$ cat config.mk
export PLATFORM = ihp-sg13g2
export DESIGN_NAME = ifid_hazard_ctrl
export DESIGN_NICKNAME = d
export VERILOG_FILES = /design/src/rtl/ifid_hazard_ctrl.sv
export SDC_FILE = /design/constraint.sdc
export NUM_CORES = 1
export LEC_CHECK = 0
export BUFFER_PORTS_ARGS = -buffer_cell sg13g2_buf_2
export CELL_PAD_IN_SITES_DETAIL_PLACEMENT = 0
export CELL_PAD_IN_SITES_GLOBAL_PLACEMENT = 2
export CORE_MARGIN = 20
export CORE_UTILIZATION = 34
export DETAILED_ROUTE_END_ITERATION = 8
export PLACE_DENSITY_LB_ADDON = 0.1
export SYNTH_ARGS = -nofsm -noshare
export SYNTH_HDL_FRONTEND = slang
export SYNTH_SLANG_ARGS = --single-unit
$ cat constraint.sdc
create_clock -name clk -period 2.02 [get_ports clk]
set_clock_uncertainty 0.05 [all_clocks]
set_input_delay 0.404 -clock clk [delete_from_list [all_inputs] [get_ports clk]]
set_output_delay 0.404 -clock clk [all_outputs]
set_load 0.01 [all_outputs]
$ cat src/rtl/ifid_hazard_ctrl.sv
// IF/ID and PC pipeline control: sequences branch flushes, imem wait states and load-use stalls.
// Define HAZARD_PERF_CNT_EN to add wrapping hazard event counters.
module ifid_hazard_ctrl #(
  parameter int unsigned FLUSH_CYCLES = 1,
  parameter int unsigned IMEM_TIMEOUT = 64
) (
  input  logic        clk,
  input  logic        rst_n,
  input  logic        imem_ready,
  input  logic        id_valid,
  input  logic [4:0]  id_rs1,
  input  logic [4:0]  id_rs2,
  input  logic        id_uses_rs2,
  input  logic        ex_valid,
  input  logic        ex_memread,
  input  logic [4:0]  ex_rd,
  input  logic        branch_taken,
  output logic        pc_we,
  output logic        pc_sel,
  output logic        ifid_we,
  output logic        ifid_flush,
  output logic        idex_bubble,
  output logic        fetch_timeout,
  output logic [1:0]  ctrl_state
`ifdef HAZARD_PERF_CNT_EN
  ,
  output logic [31:0] perf_lu_stalls,
  output logic [31:0] perf_flushes,
  output logic [31:0] perf_imem_waits
`endif
);

  typedef enum logic [1:0] {
    ST_RUN       = 2'd0,
    ST_LU_STALL  = 2'd1,
    ST_FLUSH     = 2'd2,
    ST_IMEM_WAIT = 2'd3
  } state_e;

  // A single-cycle flush needs no FLUSH state: the branch cycle itself flushes IF/ID.
  localparam state_e     BR_STATE     = state_e'((FLUSH_CYCLES > 1) ? 2'd2 : 2'd0);
  localparam logic [2:0] BR_FLUSH_CNT = 3'(FLUSH_CYCLES - 1);
  localparam logic [7:0] TIMEOUT_CNT  = 8'(IMEM_TIMEOUT);

  state_e     state_r;
  state_e     state_nxt_s;
  logic [2:0] flush_cnt_r;
  logic [2:0] flush_cnt_nxt_s;
  logic [7:0] wait_cnt_r;
  logic [7:0] wait_cnt_nxt_s;
  logic       fetch_timeout_r;
  logic       timeout_nxt_s;

  logic       br_s;
  logic       lu_s;
  logic       lu_bubble_s;
  logic       pc_we_s;
  logic       pc_sel_s;
  logic       ifid_we_s;
  logic       ifid_flush_s;
  logic       idex_bubble_s;

  assign br_s = branch_taken & ex_valid;
  assign lu_s = id_valid & ex_valid & ex_memread & (ex_rd != 5'd0) &
                ((ex_rd == id_rs1) | (id_uses_rs2 & (ex_rd == id_rs2)));

  // Next-state, counter and pipeline-control decode; branch overrides every state.
  always_comb begin
    pc_we_s         = 1'b0;
    pc_sel_s        = 1'b0;
    ifid_we_s       = 1'b0;
    ifid_flush_s    = 1'b0;
    idex_bubble_s   = 1'b0;
    lu_bubble_s     = 1'b0;
    state_nxt_s     = state_r;
    flush_cnt_nxt_s = flush_cnt_r;
    wait_cnt_nxt_s  = wait_cnt_r;
    if (br_s) begin
      pc_we_s         = 1'b1;
      pc_sel_s        = 1'b1;
      ifid_flush_s    = 1'b1;
      idex_bubble_s   = 1'b1;
      state_nxt_s     = BR_STATE;
      flush_cnt_nxt_s = BR_FLUSH_CNT;
      wait_cnt_nxt_s  = 8'd0;
    end else begin
      case (state_r)
        ST_RUN, ST_LU_STALL: begin
          if (!imem_ready) begin
            ifid_flush_s   = 1'b1;
            state_nxt_s    = ST_IMEM_WAIT;
            wait_cnt_nxt_s = 8'd1;
          end else if ((state_r == ST_RUN) && lu_s) begin
            idex_bubble_s = 1'b1;
            lu_bubble_s   = 1'b1;
            state_nxt_s   = ST_LU_STALL;
          end else begin
            pc_we_s     = 1'b1;
            ifid_we_s   = 1'b1;
            state_nxt_s = ST_RUN;
          end
        end
        ST_FLUSH: begin
          ifid_flush_s = 1'b1;
          pc_we_s      = imem_ready;
          if (imem_ready) begin
            if (flush_cnt_r <= 3'd1) begin
              flush_cnt_nxt_s = 3'd0;
              state_nxt_s     = ST_RUN;
            end else begin
              flush_cnt_nxt_s = flush_cnt_r - 3'd1;
            end
          end else begin
            flush_cnt_nxt_s = flush_cnt_r;
          end
        end
        ST_IMEM_WAIT: begin
          if (!imem_ready) begin
            ifid_flush_s = 1'b1;
            if (wait_cnt_r != 8'hFF) begin
              wait_cnt_nxt_s = wait_cnt_r + 8'd1;
            end else begin
              wait_cnt_nxt_s = wait_cnt_r;
            end
          end else begin
            // ID holds a NOP here, so a load-use match is meaningless this cycle.
            pc_we_s        = 1'b1;
            ifid_we_s      = 1'b1;
            wait_cnt_nxt_s = 8'd0;
            state_nxt_s    = ST_RUN;
          end
        end
        default: begin
          ifid_flush_s    = 1'b1;
          idex_bubble_s   = 1'b1;
          state_nxt_s     = ST_RUN;
          flush_cnt_nxt_s = 3'd0;
          wait_cnt_nxt_s  = 8'd0;
        end
      endcase
    end
    // Wait count only reaches values >= 2 by incrementing inside IMEM_WAIT.
    timeout_nxt_s = fetch_timeout_r | (wait_cnt_nxt_s == TIMEOUT_CNT);
  end

  // FSM state, flush/wait counters and sticky timeout flag.
  always_ff @(posedge clk or negedge rst_n) begin
    if (!rst_n) begin
      state_r         <= ST_RUN;
      flush_cnt_r     <= 3'd0;
      wait_cnt_r      <= 8'd0;
      fetch_timeout_r <= 1'b0;
    end else begin
      state_r         <= state_nxt_s;
      flush_cnt_r     <= flush_cnt_nxt_s;
      wait_cnt_r      <= wait_cnt_nxt_s;
      fetch_timeout_r <= timeout_nxt_s;
    end
  end

  assign pc_we         = rst_n & pc_we_s;
  assign pc_sel        = rst_n & pc_sel_s;
  assign ifid_we       = rst_n & ifid_we_s;
  assign ifid_flush    = ~rst_n | ifid_flush_s;
  assign idex_bubble   = ~rst_n | idex_bubble_s;
  assign fetch_timeout = fetch_timeout_r;
  assign ctrl_state    = state_r;

`ifdef HAZARD_PERF_CNT_EN
  logic [31:0] perf_lu_r;
  logic [31:0] perf_br_r;
  logic [31:0] perf_wait_r;

  // Wrapping event counters for load-use bubbles, branches and imem wait cycles.
  always_ff @(posedge clk or negedge rst_n) begin
    if (!rst_n) begin
      perf_lu_r   <= 32'd0;
      perf_br_r   <= 32'd0;
      perf_wait_r <= 32'd0;
    end else begin
      perf_lu_r   <= perf_lu_r + {31'd0, lu_bubble_s};
      perf_br_r   <= perf_br_r + {31'd0, br_s};
      perf_wait_r <= perf_wait_r + {31'd0, (state_r == ST_IMEM_WAIT)};
    end
  end

  assign perf_lu_stalls  = perf_lu_r;
  assign perf_flushes    = perf_br_r;
  assign perf_imem_waits = perf_wait_r;
`endif

endmodule

## Yosys cells after proc, flatten, opt, wreduce, memory -nomap -nowiden

Index checks and enable logic that the tools add are counted.

| storage, ports and cells | value |
|---|---|
| input port bits | 23 |
| output and inout port bits | 8 |
| word-level logic and storage cells | 71 |
| flip-flop bits (word level) | 14 |

| operators by class | value |
|---|---|
| reduce and logical (&&, ||, !) cells | 9 |
| muxes and demuxes | 31 |
| $add $sub $neg | 2 |
| order comparisons | 1 |
| equality and inequality tests | 10 |
| bitwise logic cells | 14 |

Operator list:

| operator | count |
|---|---|
| $mux W8 | 4 |
| $pmux W8 S2 | 1 |
| $mux W1 | 13 |
| $mux W3 | 4 |
| $eq A5 B5 Y1 | 2 |
| $mux W2 | 5 |
| $and A1 B1 Y1 | 9 |
| $ne A3 B3 Y1 const B | 3 |
| $add A8 B1 Y8 const B | 1 |
| $eq A8 B7 Y1 const B | 1 |
| $ne A8 B8 Y1 const B | 1 |
| $pmux W2 S3 | 1 |
| $reduce_bool A5 Y1 | 1 |
| $eq A2 B2 Y1 const B | 2 |
| $or A1 B1 Y1 | 4 |
| $pmux W1 S2 | 2 |
| $reduce_bool A2 Y1 | 2 |
| $le A3 B1 Y1 const B | 1 |
| $pmux W1 S3 | 1 |
| $reduce_and A3 Y1 | 1 |
| $reduce_or A3 Y1 | 1 |
| $sub A3 B1 Y3 const B | 1 |
| $eq A2 B1 Y1 const B | 1 |
| $logic_not A2 Y1 | 1 |
| 4 further kinds | 4 |

## Longest topological paths before layout

Gate-level depths: netlist of the first run.

| logic depth | value |
|---|---|
| depth in word-level cells | 10 |
| depth in mapped cells | 7 |
| mapped depth without buffers | 6 |

## Worst setup path before layout of the first run

Ideal clock, no wire load.

| path | value |
|---|---|
| kind | input to output |
| start point | in imem_ready |
| end point | out pc_we |
| buffers on the path | 1 |
| path slack | 462 ps |
| stages | 7 |
| data arrival time | 1,104 ps |
| required time | 1,566 ps |
| cell sequence | buf_1 nor2b_1 nand4_1 a21oi_1 o21ai_1 a21oi_1 nor2b_1 |

| between the ends | value |
|---|---|
| word-level cells in the longest chain between the ends | 4 |
| elaborated cells on any way between the ends | 5 |
| classes of those cells | mux (4); bitwise (1) |

RTL lines:

| element | line | text |
|---|---|---|
| from (decl) | 9 | `input logic imem_ready,` |
| $mux W1 (on tied branches) | 118, 89 |  |
| $pmux W1 S3 * | 87 | `case (state_r)` |
| $mux W1 * | 78 | `if (br_s) begin` |
| $and A1 B1 Y1 * | 161 | `assign pc_we = rst_n & pc_we_s;` |
| to (decl) | 18 | `output logic pc_we,` |

Mark *: on every way between the ends. The rest lies on a longest branch, timed or not.

## Final worst setup path of the first run

| path | value |
|---|---|
| start point | in ex_rd[2] |
| end point | out pc_we |

| between the ends | value |
|---|---|
| word-level cells in the longest chain between the ends | 10 |
| elaborated cells on any way between the ends | 13 |
| classes of those cells | eq/ne (2); mux (4); bitwise (5); reduce/logical (2) |

RTL lines:

| element | line | text |
|---|---|---|
| from (decl) | 16 | `input logic [4:0] ex_rd,` |
| $eq A5 B5 Y1 | 65 | `((ex_rd == id_rs1) \| (id_uses_rs2 & (ex_rd == id_rs2)));` |
| $and A1 B1 Y1 | 65 |  |
| $or A1 B1 Y1 | 65 |  |
| $and A1 B1 Y1 * | 64 | `assign lu_s = id_valid & ex_valid & ex_memread & (ex_rd != 5'd0) &` |
| $logic_and A1 B1 Y1 * | 93 | `end else if ((state_r == ST_RUN) && lu_s) begin` |
| $mux W1 * | 93 |  |
| $mux W1 * | 89 | `if (!imem_ready) begin` |
| $pmux W1 S3 * | 87 |  |
| $mux W1 * | 78 |  |
| $and A1 B1 Y1 * | 161 |  |

Marked as above.

==> flow_metrics.tcl, run 1 <==
set metrics [dict create \
    swShare_pct 18.4 \
    drv_fanout 0 \
    grt_first_pass_wirelength_um 6360 \
    crit_buf_inv 2 \
    cp.arrival_ns 1.24 \
    slew_viol_final 0 \
    cts_root_buf "buf_4" \
    synth-main-ff-cell "dfrbpq_1" \
    synth.top_cell.area_share_pct 38.2 \
    power_frac_comb_pct 13.6 \
    cpMostUsedCell "buf_2" \
    grt_pass1_vias 1019 \
    ctsHtreeMaxLevel 1 \
    n_antenna_cell 0 \
    clockPowerShare_pct 19.7 \
    ant_nets 0 \
    setup_viol_count_final 0 \
    worstSetupStartpointType "input pin" \
    grt_usage_pct 4.61 \
    grt_max_degree 9 \
    end_kind "primary output" \
    cts_inserted_buffers 3 \
    required_ns 1.57 \
    die_w_um 113 \
    worstSetupPathType "in -> out" \
    initialDrtViolationCount 39 \
    place_hpwl_um 3350 \
    cts_resized 0 \
    cts.sink_count 14 \
    maxCapViolCount 0 \
    min_period_ns 1.69 \
    design_area_um2 2130 \
    port_buffers 30 \
    fmax_ghz 0.590 \
    metal2_length_um 2260 \
    cts_buffer_depth 2 \
    io-pin-count 31 \
    post_drt_via_cell_ratio 5.90 \
    yosysWarnings 1 \
    cts_tree "built" \
    setup_ws_ns 0.326 \
    fp.dieH_um 113 \
    via_count 992 \
    dieArea_um2 12700 \
    cts_setup_buffers 0 \
    p_leak_nw 178 \
    drc 0 \
    first_pass_iters 4 \
    grt-ovfl-total 0 \
    ys_seq_elements 14 \
    antenna_found_initial 0 \
    metal4_length_um 11 \
    start_util_pct 36.4 \
    syn-mean-instance-area_um2 13.6 \
    holdBufCountCts 0 \
    stdcell_count 168 \
    cp_slowest_cell "nor4_1" \
    rsz0062_at_grt "no" \
    nets 193 \
    ys_top_cells_by_area "dfrbpq_1 (38%), a21oi_1 (5.6%), nand4_1 (5.5%)" \
    slowest_delay_ns 0.16 \
    wl_um 3990 \
    syn_inst 132 \
    vdd_drop_max_mv 1.07 \
    holdWs_ns 0.242 \
    syn2layout_area_growth_pct 18.8 \
    hp-class "reg -> reg" \
    placed_area_um2 2090 \
    p_switching_w 0.000106 \
    num_rows 18 \
    powerDensity_nw_per_um2 270 \
    layout-drive-gt1-share_pct 20.2 \
    crit_chain "buf_2 -> xor2_1 -> nor4_1 -> and3_1 -> o21ai_1 -> a21oi_1 -> nor2b_1 -> buf_2" \
    yosysSeqAreaShare_pct 38.2 \
    clk_latency_ns 0.18 \
    status "complete, no violations" \
    netlist-cell-type-count 25 \
    hold_viol 0 \
    seq_power_share_pct 66.7 \
    syn-cell-area_um2 1800 \
    tapCellCount 0 \
    core_um2 4930 \
    clk_pin_slew_ns 0.05 \
    dp.cells 165 \
    internal-power_w 0.000470 \
    gp_congestion 0.537 \
    ys_top_cells_by_count "dfrbpq_1 (14), inv_1 (14), a21oi_1 (11), nor2_1 (11), nand2_1 (10)" \
    synth_area_leader_cell "dfrbpq_1" \
    dp_slack_ns 0.336 \
    worst_pin_slew_ns 0.300 \
    critPathMaxFanout 4 \
    wl_metal3_um 1720 \
    syn_nets 155 \
    slew-limit-headroom_pct 88.0 \
    post_drt_wl_per_cell_um 23.7 \
    crit_family "simple AND/OR/NAND/NOR gates" \
    finalCritPeriodShare_pct 83.8 \
    finalSetupTns_ns 0 \
]
-- cells by family after synthesis --
| kind of cell | share of synthesized area (%) |
|---|---|
| flops | 38.2 |
| compound gates | 13.8 |
| simple gates | 33.6 |
| xor+xnor | 8.89 |
| buf+inv | 5.45 |
-- stage by stage --
stage	total power, W	util [%]
2_1_floorplan	0.000429	-
3_3_place_gp	0.000468	42.4
3_5_place_dp	0.000468	42.4
4_1_cts	0.000580	43.3
5_1_grt	0.000598	43.3
6_report	0.000577	43.3
-- sequential cells by signal (all words and copies together) (netlist names) --
register,count
ctrl_state,2
fetch_timeout,1
flush_cnt_r,3
wait_cnt_r,8
-- power by group through the flow --
| stage | clock [W] | sequential (W) | combinational, W |
|---|---|---|---|
| 2_1_floorplan | 0 | 0.000389 | 0.0000394 |
| 5_1_grt | 0.000127 | 0.000384 | 0.0000865 |
| 3_3_place_gp | 0 | 0.000389 | 0.0000785 |
| 3_5_place_dp | 0 | 0.000389 | 0.0000785 |
| 4_1_cts | 0.000117 | 0.000384 | 0.0000789 |
| 6_report | 0.000114 | 0.000384 | 0.0000787 |
-- cell type report --
class	instances	area, um^2
timing repair buffer	36	316
multi-input combinational	101	1010
clock buffer	3	43.5
sequential	14	686
inverter	14	76.2
fill	335	2800
-- routing by layer --
metal / vias to the layer above / part of all wire (%) / GRT usage (%)
Metal1: 541 / - / -
Metal2: 443 / 57 / 12.1
Metal3: 8 / 43 / 7.04
Metal4: 0 / 0.28 / 0
Metal5: - / 0 / 0
-- cells in the final DEF, fill, tap and decap left out, drive strengths merged --
master,n
buf,39
nand2b,3
and2,4
and4,1
o21ai,8
a221oi,1
a21o,4
nand2,10
nor2b,5
or2,1
dfrbpq,14
or4,1
nor4,4
and3,1
nand3b,2
nand3,8
inv,14
nor2,11
nand4,9
xnor2,5
a21oi,11
nor3,5
a22oi,1
xor2,6
-- worst min-delay path, delay by kind of cell (launching register included) --
family             cells  cell delay [ns]
AOI/OAI and AO/OA      1             0.03
DFF                    1             0.19
and+or+nand+nor        1             0.04
-- worst paths after layout --
check	depth (start not counted)	startpoint	endpoint	slack, ns
setup / recovery	8	ex_rd[2]	pc_we	0.33
hold reg to reg	2	flush_cnt_r[2]	flush_cnt_r[2]	0.24
hold / removal	2	flush_cnt_r[2]	flush_cnt_r[2]	0.24
min in group asynchronous	1	rst_n	ctrl_state[1]	0.39
setup reg to reg	7	ctrl_state[0]	fetch_timeout	0.51
max in group asynchronous	3	rst_n	wait_cnt_r[1]	1.07
No activity file was read; power rests on OpenSTA's default activity.
==> run 2, diff against run 1 <==
--- a/config.mk
+++ b/config.mk
@@ -5,11 +5,12 @@
 export SDC_FILE = /design/constraint.sdc
 export NUM_CORES = 1
 export LEC_CHECK = 0
+export ABC_AREA = 1
 export BUFFER_PORTS_ARGS = -buffer_cell sg13g2_buf_2
 export CELL_PAD_IN_SITES_DETAIL_PLACEMENT = 0
 export CELL_PAD_IN_SITES_GLOBAL_PLACEMENT = 2
 export CORE_MARGIN = 20
-export CORE_UTILIZATION = 34
+export CORE_UTILIZATION = 31
 export DETAILED_ROUTE_END_ITERATION = 8
 export PLACE_DENSITY_LB_ADDON = 0.1
 export SYNTH_ARGS = -nofsm -noshare
==> constraint.sdc (replaced) <==
create_clock -name clk -period 1.6 [get_ports clk]
set_clock_uncertainty 0.05 [all_clocks]
set_input_delay 0.32 -clock clk [delete_from_list [all_inputs] [get_ports clk]]
set_output_delay 0.32 -clock clk [all_outputs]
set_load 0.01 [all_outputs]
==> flow_metrics.tcl, run 2 <==
set metrics [dict create \
    tapCellCount 0 \
    cts.sink_count 14 \
    synth_area_leader_cell "dfrbpq_1" \
    crit_family "simple AND/OR/NAND/NOR gates" \
    netlist-cell-type-count 21 \
    fillers 367 \
    final_common_cell "nand2_1" \
    cts_root_buf "buf_4" \
    cts_buffer_depth 2 \
    p_switching_w 0.000132 \
    slowest_delay_ns 0.12 \
    n_antenna_cell 0 \
    fmax_ghz 0.671 \
    core_um2 5380 \
    slew-limit-headroom_pct 91.2 \
    drc 0 \
    post-route-util_pct 40.6 \
    metal2_length_um 1990 \
    wl_um 3840 \
    metal4_length_um 24 \
    dp.cells 178 \
    ys_seq_elements 14 \
    wl_metal3_um 1830 \
    grt-ovfl-total 0 \
    layout-drive-gt1-share_pct 24.2 \
    start_util_pct 32.7 \
    synth-main-ff-cell "dfrbpq_1" \
    die_w_um 115 \
    ys_top_cells_by_area "dfrbpq_1 (39%), nand2_1 (16%), inv_1 (6.8%)" \
    hold_viol 0 \
    internal-power_w 0.000592 \
    crit_chain "buf_2 -> xor2_1 -> nor2_1 -> nand4_1 -> nand2_1 -> nand3_1 -> buf_4 -> nor2_2 -> nor3_1 -> buf_2" \
    grt_first_pass_wirelength_um 6180 \
    hp-class "reg -> reg" \
    final_cell_mix "nand2_1 (39), buf_2 (28), inv_1 (20)" \
    num_rows 19 \
    gp_congestion 0.545 \
    p_leak_nw 205 \
    ctsHtreeMaxLevel 1 \
    maxCapViolCount 0 \
    seq_power_share_pct 66.8 \
    cts_tree "built" \
    clk_latency_ns 0.18 \
    antenna_found_initial 0 \
    largest_reg_flops 8 \
    yosysSeqAreaShare_pct 39.0 \
    seqCellArea_um2 686 \
    critPathMaxFanout 3 \
    post_drt_via_cell_ratio 5.43 \
    post_drt_wl_per_cell_um 21.1 \
    yosysWarnings 1 \
    regMostFlops "wait_cnt_r" \
    end_kind "primary output" \
    power_frac_comb_pct 13.7 \
    syn_nets 164 \
    initialDrtViolationCount 44 \
    powerDensity_nw_per_um2 332 \
    cp.arrival_ns 1.12 \
    synth.top_cell.area_share_pct 39.0 \
    worst_pin_slew_ns 0.221 \
    grt_pass1_vias 1051 \
    first_pass_iters 4 \
    slew_viol_final 0 \
    ys_top_cells_by_count "nand2_1 (39), inv_1 (22), dfrbpq_1 (14)" \
    required_ns 1.23 \
    crit_buf_inv 3 \
    vdd_drop_max_mv 3.12 \
    syn_inst 141 \
    finalCritPeriodShare_pct 93.2 \
    syn-mean-instance-area_um2 12.5 \
    clockPowerShare_pct 19.4 \
    ant_nets 0 \
    place_hpwl_um 3200 \
    syn-cell-area_um2 1760 \
    setup_viol_count_final 0 \
    holdWs_ns 0.233 \
    stdcell_count 182 \
    io-pin-count 31 \
    grt_max_degree 9 \
    drv_fanout 0 \
    worstSetupPathType "in -> out" \
    syn2layout_area_growth_pct 23.9 \
    yosysMostFrequentCell "nand2_1" \
    dieArea_um2 13300 \
    port_buffers 30 \
    cpMostUsedCell "buf_2" \
    nets 207 \
    clk_pin_slew_ns 0.05 \
    worstSetupStartpointType "input pin" \
    multi_input_area_um2 958 \
    status "complete, no violations" \
    min_period_ns 1.49 \
    swShare_pct 18.2 \
    fp.dieH_um 115 \
    grt_usage_pct 4.08 \
    via_count 988 \
    cp_slowest_cell "nand4_1" \
    cts_inserted_buffers 3 \
]
==> run 2: cell count changes after synthesis, sizes merged, moves of 4 or more <==
| cell | delta |
|---|---|
| inv | +8 |
| and2 | -4 |
| nand4 | -5 |
| nand2 | +32 |
| a21oi | -5 |
| a21o | -4 |
==> run 2: stage by stage <==
stage               TNS (ns)  setup WS [ns]  instance area [um^2]  power (W)
finish                     0          0.109                  2180   0.000725
global route        -0.00755       -0.00755                  2180   0.000759
CTS                        0         0.0740                  2130   0.000727
detailed placement         0         0.0773                  2080   0.000586
global placement           0         0.0912                  2080   0.000586
floorplan                  0          0.326                  1760   0.000536
==> run 2: final cells by class <==
type,instances,area share (%)
multi-input cells,105,43.9
inverters,22,5.82
flip-flops and latches,14,31.4
clock buffers,3,2.00
repair buffers,38,16.8
==> run 2: logic make-up (layout without fill, tap and decap cells) <==
| family | count (synthesis) | after routing | share of synthesized area (%) |
|---|---|---|---|
| compound gates | 15 | 15 | 8.55 |
| xor+xnor | 10 | 10 | 8.25 |
| buf+inv | 22 | 63 | 6.80 |
| flops | 14 | 14 | 39.0 |
| simple gates | 80 | 80 | 37.4 |
==> run 2: what timing repair did <==
action                                 4_1_cts  5_1_grt
setup endpoints to repair                    0        3
gates resized for setup                      0        6
hold buffers                                 0        0
endpoints found under the hold margin        0        0
setup buffers                                0        2
==> run 2: power by group through the flow <==
| stage | Combinational [W] | Sequential (W) | Clock, W |
|---|---|---|---|
| 2_1_floorplan | 0.0000466 | 0.000490 | 0 |
| 3_3_place_gp | 0.0000961 | 0.000490 | 0 |
| 3_5_place_dp | 0.0000954 | 0.000491 | 0 |
| 4_1_cts | 0.0000960 | 0.000484 | 0.000148 |
| 5_1_grt | 0.000112 | 0.000484 | 0.000163 |
| 6_report | 0.0000996 | 0.000484 | 0.000141 |
==> run 2: tightest hold or removal path, cell delays in order (launching register included) <==
cell and delay [ns]:
dfrbpq_1 0.18, nand2_1 0.04, a21oi_1 0.03
==> run 2: routing by layer <==
layer / vias to the layer above / share of wire, % / GRT usage (%)
Metal4: 0 / 0.62 / 0
Metal3: 7 / 47 / 7.11
Metal2: 439 / 52 / 9.47
Metal1: 542 / - / -
Metal5: - / 0 / 0
==> run 2: worst paths after layout <==
path,startpoint,endpoint,slack [ns],cells past startpoint
setup / recovery,ex_rd[1],pc_we,0.11,10
hold / removal,flush_cnt_r[2],flush_cnt_r[2],0.23,2
setup reg to reg,wait_cnt_r[0],fetch_timeout,0.23,12
hold reg to reg,flush_cnt_r[2],flush_cnt_r[2],0.23,2
max in group asynchronous,rst_n,wait_cnt_r[0],0.78,3
min in group asynchronous,rst_n,ctrl_state[1],0.32,1
==> run 3, diff against run 2 <==
--- a/config.mk
+++ b/config.mk
@@ -10,7 +10,7 @@
 export CELL_PAD_IN_SITES_DETAIL_PLACEMENT = 0
 export CELL_PAD_IN_SITES_GLOBAL_PLACEMENT = 2
 export CORE_MARGIN = 20
-export CORE_UTILIZATION = 31
+export CORE_UTILIZATION = 28
 export DETAILED_ROUTE_END_ITERATION = 8
 export PLACE_DENSITY_LB_ADDON = 0.1
 export SYNTH_ARGS = -nofsm -noshare
==> constraint.sdc (replaced) <==
create_clock -name clk -period 1.3 [get_ports clk]
set_clock_uncertainty 0.05 [all_clocks]
set_input_delay 0.26 -clock clk [delete_from_list [all_inputs] [get_ports clk]]
set_output_delay 0.26 -clock clk [all_outputs]
set_load 0.01 [all_outputs]
==> flow_metrics.tcl, run 3 (synthesis results as in run 2) <==
set metrics [dict create \
    cts_root_buf "buf_4" \
    first_pass_iters 4 \
    dieArea_um2 14200 \
    fmax_ghz 0.741 \
    critPathMaxFanout 2 \
    wl_um 4000 \
    cts.sink_count 14 \
    slew_viol_final 0 \
    placed_area_um2 2210 \
    min_period_ns 1.35 \
    cts_inserted_buffers 3 \
    totalPowerFinal_w 0.000921 \
    worst_r2r_startpoint "wait_cnt_r[2]" \
    violations "negative setup slack" \
    start_util_pct 29.6 \
    hold_viol 0 \
    finalSetupTns_ns -0.124 \
    post_drt_wl_per_cell_um 19.9 \
    drc 0 \
    syn2layout_area_growth_pct 41.5 \
    setup_ws_ns -0.0496 \
    ant_nets 0 \
    clk_pin_slew_ns 0.05 \
    cp.arrival_ns 1.04 \
    cts_tree "built" \
    design_area_um2 2490 \
    cts_buffer_depth 2 \
    worstSetupPathType "in -> out" \
    largest_reg_flops 8 \
    clk_latency_ns 0.18 \
    layout-drive-gt1-share_pct 30.3 \
    post-route-util_pct 41.9 \
    end_kind "primary output" \
    die_w_um 119 \
    fp.dieH_um 119 \
    slew-limit-headroom_pct 90.5 \
    via_count 1058 \
    setup_viol_count_final 3 \
    vdd_drop_max_mv 3.47 \
    place_hpwl_um 3310 \
    p_leak_nw 228 \
    antenna_found_initial 0 \
    finalCritPeriodShare_pct 104 \
    grt_max_degree 9 \
    grt_first_pass_wirelength_um 6640 \
    initialDrtViolationCount 57 \
    hold_start "flush_cnt_r[2]" \
    final_cell_mix "nand2_1 (26), buf_2 (26), buf_1 (24)" \
    rsz0062_at_grt "yes" \
    maxCapViolCount 0 \
    grt_pass1_vias 1140 \
    required_ns 0.99 \
    tapCellCount 0 \
    ctsHtreeMaxLevel 1 \
    holdWs_ns 0.236 \
    core_um2 5950 \
    grt_usage_pct 4.07 \
    port_buffers 30 \
    num_rows 20 \
    regMostFlops "wait_cnt_r" \
    worst_pin_slew_ns 0.239 \
    status "finished, violations left" \
    post_drt_via_cell_ratio 5.26 \
    hp-class "reg -> reg" \
    nets 226 \
    gp_congestion 0.518 \
    startpoint "id_rs2[2]" \
    fillers 396 \
    grt-ovfl-total 0 \
    powerDensity_nw_per_um2 370 \
    io-pin-count 31 \
    worstSetupStartpointType "input pin" \
    drv_fanout 0 \
    n_antenna_cell 0 \
]
-- run 3: path summary, 6_finish.rpt --
path / endpoint / slack, ns / cells after the start
max in group asynchronous: wait_cnt_r[1] / 0.67 / 2
worst max register to register: fetch_timeout / 0.05 / 13
worst max-delay path: ifid_we / -0.05 / 9
worst min register to register: flush_cnt_r[2] / 0.24 / 2
worst min-delay path: flush_cnt_r[2] / 0.24 / 2
min in group asynchronous: wait_cnt_r[4] / 0.25 / 1
-- run 3: layout make-up --
cell class	count	area, um^2	area share, %
repair buffers	57	610	24.5
inverters	22	134	5.39
flip-flops and latches	14	686	27.5
multi-input cells	105	1020	40.9
clock buffers	3	43.5	1.75
-- run 3: critical path, cell delays in order --
cell	delay (ns)
buf_2	0.06
inv_1	0.03
a221oi_1	0.15
nand4_1	0.13
nand2_1	0.05
nand3_1	0.11
buf_1	0.10
nor2b_1	0.07
buf_2	0.08
-- run 3: power breakdown --
| group | internal (W) | total (W) | switching, W |
|---|---|---|---|
| combinational | 0.0000818 | 0.000158 | 0.0000766 |
| clock | 0.0000852 | 0.000172 | 0.0000862 |
| sequential | 0.000587 | 0.000591 | 0.00000383 |
| total | 0.000754 | 0.000921 | 0.000167 |
-- run 3: through the flow --
step,std cells,setup slack [ns]
after floorplan,141,0.0259
after global placement,194,-0.0915
after detailed placement,194,-0.0651
after CTS,199,-0.0487
after global routing,201,-0.162
final,201,-0.0496
-- run 3: repair_timing --
action / 4_1_cts / 5_1_grt
setup buffers: 2 / 2
hold buffers: 0 / 0
pin swaps: 13 / 7
endpoints found under the setup margin: 4 / 4
gates resized for setup: 14 / 15
-- run 3: layer usage --
| metal | wire length (um) | GRT usage, % |
|---|---|---|
| Metal2 | 2180 | 10.6 |
| Metal3 | 1800 | 6.25 |
| Metal4 | 18 | 0 |
| Metal5 | 0 | 0 |
